### config.mk
export PLATFORM = ihp-sg13g2
export DESIGN_NAME = soc_share_sequencer
export DESIGN_NICKNAME = d
export VERILOG_FILES = /design/src/rtl/soc_share_sequencer.sv
export SDC_FILE = /design/constraint.sdc
export NUM_CORES = 1
export LEC_CHECK = 0
export CAP_MARGIN = 15
export CORE_ASPECT_RATIO = 0.8
export CORE_MARGIN = 18
export CORE_UTILIZATION = 45
export CTS_CLUSTER_DIAMETER = 50
export DETAILED_ROUTE_END_ITERATION = 8
export DONT_BUFFER_PORTS = 1
export PLACE_DENSITY = 0.65
export SLEW_MARGIN = 10
export SYNTH_ARGS = -nofsm -noshare
export SYNTH_HDL_FRONTEND = slang
export SYNTH_SLANG_ARGS = --single-unit
### constraint.sdc
create_clock -name clk -period 3.18 [get_ports clk]
set_input_delay 0.159 -clock clk [delete_from_list [all_inputs] [get_ports clk]]
set_output_delay 0.159 -clock clk [all_outputs]
set_load 0.03 [all_outputs]
### src/rtl/soc_share_sequencer.sv
// Sequences per-cell current shares i_k = I * w_k / sum(w) onto one shared FP unit.
// Exactly one FP op is outstanding at a time; weights are reused in place as result registers.
module soc_share_sequencer #(
  parameter int XLEN    = 32,
  parameter int TIMEOUT = 1023
) (
  input  logic            clk,
  input  logic            rst,
  input  logic            start,
  input  logic [XLEN-1:0] soc1,
  input  logic [XLEN-1:0] soc2,
  input  logic [XLEN-1:0] soc3,
  input  logic [XLEN-1:0] soc4,
  input  logic [XLEN-1:0] I,
  output logic            busy,
  output logic            done,
  output logic            err,
  output logic [XLEN-1:0] i1,
  output logic [XLEN-1:0] i2,
  output logic [XLEN-1:0] i3,
  output logic [XLEN-1:0] i4,
  output logic            fpu_req_valid,
  input  logic            fpu_req_ready,
  output logic [1:0]      fpu_op,
  output logic [XLEN-1:0] fpu_a,
  output logic [XLEN-1:0] fpu_b,
  input  logic            fpu_rsp_valid,
  input  logic [XLEN-1:0] fpu_result
);

  localparam logic [9:0] TO10 = 10'(TIMEOUT);
  localparam logic [1:0] OP_ADD = 2'b00, OP_MUL = 2'b01, OP_RCP = 2'b10;

  typedef enum logic [2:0] {S_IDLE, S_WRECIP, S_SUM, S_RDEN, S_SCALE, S_OUT, S_FIN} state_t;

  state_t          state_reg, state_next;
  logic            pend_reg, pend_next;
  logic [1:0]      k_reg, k_next;
  logic [9:0]      cnt_reg, cnt_next;
  logic            err_reg, err_next;
  logic [XLEN-1:0] cur_reg, acc_reg;
  logic [XLEN-1:0] w_reg [4];
  logic [XLEN-1:0] i_reg [4];
  logic            latch, complete, abort, load_i, zero_i;

  always_ff @(posedge clk) begin
    if (rst) begin
      state_reg <= S_IDLE;
      pend_reg  <= 1'b0;
      k_reg     <= '0;
      cnt_reg   <= '0;
      err_reg   <= 1'b0;
      cur_reg   <= '0;
      acc_reg   <= '0;
      for (int j = 0; j < 4; j++) begin
        w_reg[j] <= '0;
        i_reg[j] <= '0;
      end
    end else begin
      state_reg <= state_next;
      pend_reg  <= pend_next;
      k_reg     <= k_next;
      cnt_reg   <= cnt_next;
      err_reg   <= err_next;
      if (latch) begin
        cur_reg  <= I;
        w_reg[0] <= soc1;
        w_reg[1] <= soc2;
        w_reg[2] <= soc3;
        w_reg[3] <= soc4;
      end
      // Weights are overwritten by their own share once OUT multiplies them
      if (complete) begin
        if (state_reg == S_WRECIP || state_reg == S_OUT) w_reg[k_reg] <= fpu_result;
        else acc_reg <= fpu_result;
      end
      if (load_i) begin
        for (int j = 0; j < 4; j++)
          i_reg[j] <= zero_i ? '0 : ((j == 3) ? fpu_result : w_reg[j]);
      end
    end
  end

  always_comb begin
    state_next    = state_reg;
    pend_next     = pend_reg;
    k_next        = k_reg;
    cnt_next      = cnt_reg;
    err_next      = err_reg;
    latch         = 1'b0;
    complete      = 1'b0;
    abort         = 1'b0;
    load_i        = 1'b0;
    zero_i        = 1'b0;
    fpu_req_valid = 1'b0;
    case (state_reg)
      S_IDLE: begin
        if (start) begin
          latch     = 1'b1;
          pend_next = 1'b0;
          k_next    = '0;
          err_next  = 1'b0;
          if (I[XLEN-2:0] == '0) begin
            state_next = S_FIN;
            load_i     = 1'b1;
            zero_i     = 1'b1;
          end else begin
            state_next = I[XLEN-1] ? S_WRECIP : S_SUM;
          end
        end
      end
      S_FIN: begin
        state_next = S_IDLE;
        err_next   = 1'b0;
      end
      default: begin
        if (!pend_reg) begin
          if (state_reg == S_WRECIP && w_reg[k_reg][XLEN-2:0] == '0) begin
            abort = 1'b1;
          end else begin
            fpu_req_valid = 1'b1;
            if (fpu_req_ready) begin
              // The acceptance cycle is the first waiting cycle of the timeout window
              if (fpu_rsp_valid) complete = 1'b1;
              else if (TO10 == 10'd1) abort = 1'b1;
              else begin
                pend_next = 1'b1;
                cnt_next  = 10'd1;
              end
            end
          end
        end else begin
          if (fpu_rsp_valid) complete = 1'b1;
          else if (cnt_reg + 10'd1 == TO10) abort = 1'b1;
          else cnt_next = cnt_reg + 10'd1;
        end
        if (complete) begin
          pend_next = 1'b0;
          k_next    = 2'(k_reg + 2'd1);
          case (state_reg)
            S_WRECIP: if (k_reg == 2'd3) begin state_next = S_SUM; k_next = '0; end
            S_SUM:    if (k_reg == 2'd2) begin state_next = S_RDEN; k_next = '0; end
            S_RDEN:   begin state_next = S_SCALE; k_next = '0; end
            S_SCALE:  begin state_next = S_OUT; k_next = '0; end
            S_OUT:    if (k_reg == 2'd3) begin state_next = S_FIN; load_i = 1'b1; end
            default:  ;
          endcase
        end
        if (abort) begin
          state_next = S_FIN;
          pend_next  = 1'b0;
          err_next   = 1'b1;
          load_i     = 1'b1;
          zero_i     = 1'b1;
        end
      end
    endcase
  end

  // Operand selection depends only on registers, so it holds steady while stalled
  always_comb begin
    fpu_op = OP_ADD;
    fpu_a  = '0;
    fpu_b  = '0;
    case (state_reg)
      S_WRECIP: begin fpu_op = OP_RCP; fpu_b = w_reg[k_reg]; end
      S_SUM: begin
        fpu_op = OP_ADD;
        fpu_a  = (k_reg == 2'd0) ? w_reg[0] : acc_reg;
        fpu_b  = w_reg[2'(k_reg + 2'd1)];
      end
      S_RDEN:  begin fpu_op = OP_RCP; fpu_b = acc_reg; end
      S_SCALE: begin fpu_op = OP_MUL; fpu_a = cur_reg; fpu_b = acc_reg; end
      S_OUT:   begin fpu_op = OP_MUL; fpu_a = w_reg[k_reg]; fpu_b = acc_reg; end
      default: ;
    endcase
  end

  assign busy = (state_reg != S_IDLE) && (state_reg != S_FIN);
  assign done = (state_reg == S_FIN);
  assign err  = (state_reg == S_FIN) && err_reg;
  assign i1   = i_reg[0];
  assign i2   = i_reg[1];
  assign i3   = i_reg[2];
  assign i4   = i_reg[3];

endmodule

==> results of run 1 <==
power by group:
part / switching, W / internal [W]
combinational: 0.00207 / 0.00122
clock: 0.00171 / 0.00395
sequential: 0.000376 / 0.00637
cell type report:
cell class / instances / share of cell area [%]
Clock inverter: 33 / 0.471
Inverter: 107 / 1.21
Clock buffer: 87 / 8.05
Tie cell: 339 / 5.11
Multi-Input combinational cell: 1852 / 38.7
Antenna cell: 2 / 0.0226
Sequential cell: 339 / 34.5
Timing Repair Buffer: 538 / 12.0
cells by family (layout without fill, tap and decap cells):
family	count (synthesis)	in the layout	synth area share, %
AND/OR/NAND/NOR	1209	1209	27.0
flip-flops	339	339	41.4
XOR/XNOR	2	2	0.0723
other	1	341	0.0181
multiplexers	66	66	6.17
AO/OA/AOI/OAI	575	575	13.2
buffers and inverters	463	765	12.2
worst register-to-register path: stages, from the launching register on:
cell	delay, ns
dfrbpq_1	0.32
buf_1	0.40
mux4_1	0.36
nor4_2	0.15
and3_2	0.17
nand4_1	0.11
buf_1	0.16
a21o_1	0.26
buf_1	0.22
buf_1	0.18
nand3_1	0.07
nand3_1	0.07
dlygate4sd3_1	0.39
path summary, 6_finish.rpt:
path	end	slack [ns]	cells past startpoint
worst min register to register	cur_reg[14]	0.30	2
worst max-delay path	w_reg[1][22]	0.19	12
worst max register to register	w_reg[1][22]	0.19	12
worst min-delay path	acc_reg[20]	-0.02	1
routing by layer:
layer	share of wire (%)	global-route usage, %	routed length [µm]
Metal2	49	34.2	59800
Metal3	42	20.6	51200
Metal5	0.15	0	179
Metal4	8.2	1.09	9900
synth_stat cells, types with 2 or more instances:
master      n  share of area, %
nand2_1   333               6.0
nand3b_1   96               3.0
buf_4      34               1.2
buf_8      26               1.5
mux2_1      2             0.090
and4_1      3              0.11
nor3_1    111               2.5
a21o_1      8              0.25
o21ai_1   441                10
nand3_1   453                10
dfrbpq_1  339                41
nor2_1     19              0.34
inv_1     107               1.5
a21oi_1   115               2.6
nor4_1     12              0.33
or2_1       3             0.068
nand2b_1    7              0.16
and2_1     81               1.8
buf_16     26               2.9
or3_1       4              0.13
nor4_2      7              0.38
a22oi_1     3             0.081
buf_2      27              0.61
buf_1     243               4.4
mux4_1     64               6.1
a221oi_1    5              0.18
nor2b_1    70               1.6
a21oi_2     3              0.11
nand4_1     5              0.14
per-stage QoR:
stage	std cells	power [W]	utilization [%]	area (µm²)
after floorplan	2993	0.00908	-	42600
after global placement	2973	0.00975	46.2	40800
after detailed placement	2973	0.00980	46.2	40800
after CTS	3289	0.0156	54.5	48100
after global routing	3297	0.0162	54.6	48200
final	3297	0.0157	54.6	48200
repair_timing:
item | CTS | global route
resized for setup | 0 | 1
hold buffers | 196 | 0
setup endpoints to repair | 0 | 1
endpoints found under the hold margin | 236 | 0
==> flow_summary.ini, run 1 <==
[timing]
tightestPinTransition_ns = 0.692
setup-tns-final_ns = 0
setup_violations = 0
drv_fanout = 1
fin_ws_ns = 0.192
finalHoldViolations = 7
max_freq_mhz = 335
fin_crit_sh_pct = 94.0
slew_headroom_pct = 72.4
skew_ns = 0.0119
slew_viol_final = 0
finalCriticalPeriod_ns = 2.99
rsz0062_at_grt = false
hold-worst-slack_ns = -0.0188

[layout]
syn2layout_area_growth_pct = 20.1
mostFrequentLayoutCell = nand3_1
nets = 3450
final-seq-area_um2 = 16600
multi_input_area_um2 = 18600
num-fill-cells = 4882
drive_above_1_share_pct = 4.16
final_cell_mix = 453 x nand3_1, 441 x o21ai_1, 339 x tiehi

[global_route]
grt_max_degree = 251
grt_usage_pct = 13.6
grt_pass1_wl_um = 174000
antenna_found_initial = 2
overflow = 0
grt_pass1_vias = 20974

[route]
vias_per_cell = 6.74
drc = 0
routedWlPerCell_um = 36.7
drt_iter0_drc = 2104
drt_wl_total_um = 121000
vias = 22226
drt-pass1-iter-count = 8
ant_nets = 0

[run_status]
violations = negative hold slack, max-fanout violations
outcome = complete, but fails checks

[placed_design]
place_ws_ns = 0.363
gp_congestion = 0.527
dp_hpwl_um = 94200
portBuffers = 0

[clock_network]
clockBufferDepth = 3
cts_tree = built
cts_root_buf = buf_16
clk_pin_slew_ns = 0.02
postCtsSetupBuffers = 0
numClockSinks = 339
cts_buffers = 76
clk_latency_ns = 0.33
h-tree-depth = 4

[synthesis]
seq_area_frac_synth_pct = 41.4
synthesis.area_um2 = 40100
ys_warn_count = 1
syn_avg_cell_area_um2 = 15.1
ys_types = 37
synthFlopType = dfrbpq_1
syn_inst = 2655
ys_ff_latch = 339

[setup_path]
crit_chain = buf_1 > mux4_1 > nor4_2 > and3_2 > nand4_1 > buf_1 > a21o_1 > buf_1 > buf_1 > nand3_1 > nand3_1 > dlygate4sd3_1
cp-end-kind = register
crit_fanout = 8
criticalPathCategory = register to register
cp_num_buf_inv = 5
critPathLaunchType = register
crit_arrival_ns = 3.19
required_ns = 3.38
cp_top_family = buffers and inverters
cpMaxStageDelayCell = buf_1
crit_top_cell = buf_1
cpPeakStageDelay_ns = 0.40

[pwr]
p_per_area_nw_per_um2 = 326
leakage_nw = 2800
ir_worst_vdd_uv = 7550

[die]
die_height_um = 303
io_pins = 395
core_um2 = 88300
die_w_um = 370
tap_cells = 0
start_util_pct = 45.5
rows = 70
die-area_um2 = 112000

[hold_path]
hold_start = rst
min_path_type = input pin to register

[job]
drv_cap = 0
Power figures use the tool's default switching activity.
==> inputs of run 2 (changes only) <==
--- a/config.mk
+++ b/config.mk
@@ -12,7 +12,7 @@
 export CTS_CLUSTER_DIAMETER = 50
 export DETAILED_ROUTE_END_ITERATION = 8
 export DONT_BUFFER_PORTS = 1
-export PLACE_DENSITY = 0.65
+export PLACE_DENSITY = 0.67
 export SLEW_MARGIN = 10
 export SYNTH_ARGS = -nofsm -noshare
 export SYNTH_HDL_FRONTEND = slang
==> run 2 against run 1 <==
  * The flow still finishes with violations (negative hold slack, max-fanout violations)
  * Register-to-register slack is essentially flat
  * Via count grew 0.89%
  * Global-route usage increased by 0.13 points
  * First-iteration DRC count is 2.9% higher
  * Routed wire length is 0.51% higher
  * Sequential power barely moved
  * Clock power grew 7.2%
  * Critical path depth up 2
  * Final cell count barely moved
  * Non-clock buffer count increased by 3
  * Combinational power is essentially flat
  * Largest cell class unchanged
==> flow_summary.ini, run 2 (same netlist as run 1, synthesis figures left out) <==
[run_status]
outcome = complete, but fails checks
violations = negative hold slack, max-fanout violations

[placed_design]
portBuffers = 0
placed_cell_area_um2 = 41000
dp_hpwl_um = 95300
gp_congestion = 0.531
place_ws_ns = 0.468
dp.cells = 2984

[die]
io_pins = 395
die-area_um2 = 112000
rows = 70
die_w_um = 370
core_um2 = 88300
tap_cells = 0
start_util_pct = 45.5
die_height_um = 303

[setup_path]
crit_top_cell = buf_1
crit_chain = buf_8 > buf_1 > mux4_1 > nor4_1 > and2_2 > nand4_1 > buf_1 > a21oi_2 > buf_8 > buf_1 > buf_1 > o21ai_1 > nand3_1 > dlygate4sd3_1
cpPeakStageDelay_ns = 0.36
criticalPathCategory = register to register
crit_fanout = 8
rrSetupSlack_ns = 0.18
required_ns = 3.38
cpMaxStageDelayCell = dlygate4sd3_1
crit_arrival_ns = 3.20
critPathLaunchType = register
cp-end-kind = register

[route]
vias_per_cell = 6.80
drc = 0
drt_wl_total_um = 122000
wl_metal2_um = 59900
top_layer = Metal5
wl_metal3_um = 50700
ant_nets = 0
drt-pass1-iter-count = 5
routedWlPerCell_um = 36.9
drt_iter0_drc = 2165
wl_metal4_um = 10800
vias = 22424

[timing]
finalCriticalPeriod_ns = 3.00
slew_headroom_pct = 74.7
setup_violations = 0
rsz0062_at_grt = false
drv_fanout = 1
max_freq_mhz = 334
skew_ns = 0.00658
tightestPinTransition_ns = 0.635
setup-tns-final_ns = 0
fin_ws_ns = 0.184
hold-worst-slack_ns = -0.0722
fin_crit_sh_pct = 94.2
finalHoldViolations = 29
slew_viol_final = 0

[clock_network]
cts_tree = built
clk_pin_slew_ns = 0.02
clockBufferDepth = 3
numClockSinks = 339
h-tree-depth = 4
cts_root_buf = buf_16
cts_buffers = 81
clk_latency_ns = 0.32

[layout]
drive_above_1_share_pct = 4.70
post-route-cell-area_um2 = 48600
utilization_pct = 55.0
multi_input_area_um2 = 18600
nets = 3458
antennaDiodeCount = 0
final-seq-area_um2 = 16600
syn2layout_area_growth_pct = 21.0
final_cell_count_no_fill = 3298
mostFrequentLayoutCell = nand3_1
num-fill-cells = 4828
final_cell_mix = 453 x nand3_1, 441 x o21ai_1, 339 x dfrbpq_1, 339 x tiehi, 333 x nand2_1

[job]
drv_cap = 0

[global_route]
grt_usage_pct = 13.7
grt_pass1_vias = 21158
grt_max_degree = 284
overflow = 0
antenna_found_initial = 0
grt_pass1_wl_um = 175000

[pwr]
p_per_area_nw_per_um2 = 331
ir_worst_vdd_uv = 6760
leakage_nw = 2790

[hold_path]
min_path_type = input pin to register
[run 2: layout make-up]
class | instances | share of cell area (%)
tie cells | 339 | 5.06
inverters | 107 | 1.20
clock inverters | 21 | 0.329
repair buffers | 541 | 12.0
clock buffers | 99 | 8.80
multi-input cells | 1852 | 38.4
flip-flops and latches | 339 | 34.2
[run 2: final timing paths]
kind / endpoint / cells after the start / start
worst max-delay path: w_reg[2][11] / 14 / register
worst min-delay path: cur_reg[18] / 1 / rst
worst max register to register: w_reg[2][11] / 14 / register
worst min register to register: cur_reg[13] / 2 / cur_reg[13]
[run 2: what timing repair did]
action,in CTS,in global routing
endpoints found under the setup margin,0,1
endpoints found under the hold margin,225,0
setup buffers,0,0
resized for setup,0,1
hold buffers,194,0
[run 2: power breakdown]
group	switching, W	internal (W)	total (W)
Sequential	0.000379	0.00637	0.00675
Combinational	0.00206	0.00122	0.00328
Clock	0.00175	0.00432	0.00607
Total	0.00420	0.0119	0.0161
[run 2: metrics by stage]
step                      hold WS, ns  total power [W]
after floorplan                 0.265          0.00908
after global placement          0.265          0.00973
after detailed placement        0.266          0.00979
after CTS                     0.00912           0.0160
after global routing           0.0450           0.0166
final                         -0.0722           0.0161
[run 2: layer usage]
metal / vias up / GRT usage [%]
Metal1: 10419 / -
Metal2: 10627 / 34.5
Metal3: 1346 / 20.6
Metal4: 32 / 1.39
Metal5: - / 0.0363
[run 2: critical path: cells and delay by family, from the launching register on]
family / cells / cell delay [ns]
AOI/OAI and AO/OA: 2 / 0.32
and+or+nand+nor: 4 / 0.59
muxes: 1 / 0.21
buffers and inverters: 7 / 1.46
DFF: 1 / 0.29
==> inputs of run 3 (changes only) <==
--- a/config.mk
+++ b/config.mk
@@ -12,7 +12,7 @@
 export CTS_CLUSTER_DIAMETER = 50
 export DETAILED_ROUTE_END_ITERATION = 8
 export DONT_BUFFER_PORTS = 1
-export PLACE_DENSITY = 0.67
+export PLACE_DENSITY = 0.68
 export SLEW_MARGIN = 10
 export SYNTH_ARGS = -nofsm -noshare
 export SYNTH_HDL_FRONTEND = slang
==> constraint.sdc (replaced) <==
create_clock -name clk -period 3.7 [get_ports clk]
set_input_delay 0.185 -clock clk [delete_from_list [all_inputs] [get_ports clk]]
set_output_delay 0.185 -clock clk [all_outputs]
set_load 0.03 [all_outputs]
==> run 3 against run 2 <==
  * Global-route usage is 0.10 points higher
  * Critical endpoint is now w_reg[0][5]
  * Sequential share of layout area up 0.33 points
  * Largest power group unchanged
  * Final area fell by 0.95%
  * The flow still finishes with violations (negative hold slack, max-fanout violations)
  * Worst hold slack gained 0.038 ns
  * Sequential power is 14% lower
  * Non-clock buffer count is 25 lower
  * Register-to-register slack gained 0.16 ns
  * Critical path type unchanged
  * First-iteration DRC count grew 1.5%
  * Combinational power decreased by 14%
  * Critical path depth is 2 lower
  * Via count rose by 0.28%
==> flow_summary.ini, run 3 (same netlist as run 1, synthesis figures left out) <==
[die]
start_util_pct = 45.5
die-area_um2 = 112000
rows = 70
die_height_um = 303
core_um2 = 88300
tap_cells = 0
die_w_um = 370
io_pins = 395

[layout]
final_cell_mix = 453 x nand3_1, 441 x o21ai_1, 339 x dfrbpq_1, 339 x tiehi, 333 x nand2_1
syn2layout_area_growth_pct = 19.9
drive_above_1_share_pct = 4.28
mostFrequentLayoutCell = nand3_1
nets = 3431

[hold_path]
whs_path_depth = 1
hold_start = rst
min_path_type = input pin to register

[route]
top_layer = Metal5
drt-pass1-iter-count = 5
vias_per_cell = 6.87
routedWlPerCell_um = 37.6
wl_metal2_um = 61000
wl_metal3_um = 51700
drt_wl_total_um = 123000
drt_iter0_drc = 2198
wl_metal4_um = 10100
drc = 0
vias = 22487
ant_nets = 0

[clock_network]
hold_buffers = 186
h-tree-depth = 4
numClockSinks = 339
cts_tree = built
cts-resized-gates = 0
clk_latency_ns = 0.34
cts_buffers = 79
clockBufferDepth = 3
clk_pin_slew_ns = 0.02
cts_root_buf = buf_16
postCtsSetupBuffers = 0

[timing]
slew_headroom_pct = 71.2
fin_ws_ns = 0.343
fin_crit_sh_pct = 90.7
hold-worst-slack_ns = -0.0338
skew_ns = 0.0287
max_freq_mhz = 298
setup-tns-final_ns = 0
rsz0062_at_grt = false
drv_fanout = 1
finalHoldViolations = 7
slew_viol_final = 0
tightestPinTransition_ns = 0.721
finalCriticalPeriod_ns = 3.36
setup_violations = 0

[setup_path]
crit_fanout = 8
critPathLaunchType = register
crit_arrival_ns = 3.56
ff2ff_path_depth = 12
required_ns = 3.90
cp-end-kind = register
criticalPathCategory = register to register

[pwr]
p_per_area_nw_per_um2 = 284
totalPowerFinal_w = 0.0137
leakage_nw = 2820
ir_worst_vdd_uv = 6350

[placed_design]
portBuffers = 0
gp_congestion = 0.535
dp_hpwl_um = 95100
place_ws_ns = 0.739

[global_route]
grt_max_degree = 283
overflow = 0
grt_pass1_vias = 21116
antenna_found_initial = 1
grt_pass1_wl_um = 176000
grt_usage_pct = 13.9

[run_status]
outcome = complete, but fails checks
violations = negative hold slack, max-fanout violations

[job]
drv_cap = 0
## run 3: cell count changes in the layout (fill, tap and decap cells not counted)
cell and delta:
buf_4 -1, inv_4 -1, buf_16 -3, buf_2 -8, antennanp +2, dlygate4sd3_1 -4
a21o_1 +1, a21o_2 -1, inv_2 +6, buf_8 -7, buf_1 -7
## run 3: critical path, stage by stage, from the launching register on
cell	delay, ns
dfrbpq_1	0.32
buf_1	0.39
mux4_1	0.35
nor4_2	0.16
and3_2	0.18
nand4_1	0.34
a21oi_2	0.29
buf_2	0.22
buf_1	0.20
buf_1	0.23
o21ai_1	0.12
nand3_1	0.06
dlygate4sd3_1	0.36
## run 3: where the power goes
group / internal, W / switching, W
Combinational: 0.00104 / 0.00179
Sequential: 0.00547 / 0.000327
Clock: 0.00356 / 0.00150
Total: 0.0101 / 0.00361
## run 3: cell type report
| type | count | area, µm² |
|---|---|---|
| antenna | 2 | 10.9 |
| clock buffer | 94 | 4090 |
| clock inverter | 26 | 192 |
| fill | 4826 | 40200 |
| inverter | 107 | 582 |
| multi-input combinational | 1852 | 18600 |
| sequential | 339 | 16600 |
| tie | 339 | 2460 |
| timing repair buffer | 516 | 5530 |
## run 3: per-layer routing
metal / up-vias / global-route usage [%]
Metal4: 28 / 0.838
Metal1: 10361 / -
Metal2: 10710 / 35.1
Metal3: 1388 / 20.9
Metal5: - / 0.0816
## run 3: through the flow
step	cell area [µm²]	utilization [%]	instances
2_1_floorplan	42600	-	2993
3_3_place_gp	40700	46.1	2963
3_5_place_dp	40700	46.1	2963
4_1_cts	48000	54.4	3269
5_1_grt	48100	54.5	3275
6_report	48100	54.5	3275
## run 3: worst paths after layout
path	to	slack, ns
worst min register to register	cur_reg[18]	0.30
worst max register to register	w_reg[0][5]	0.34
worst min-delay path	cur_reg[16]	-0.03
worst max-delay path	w_reg[0][5]	0.34
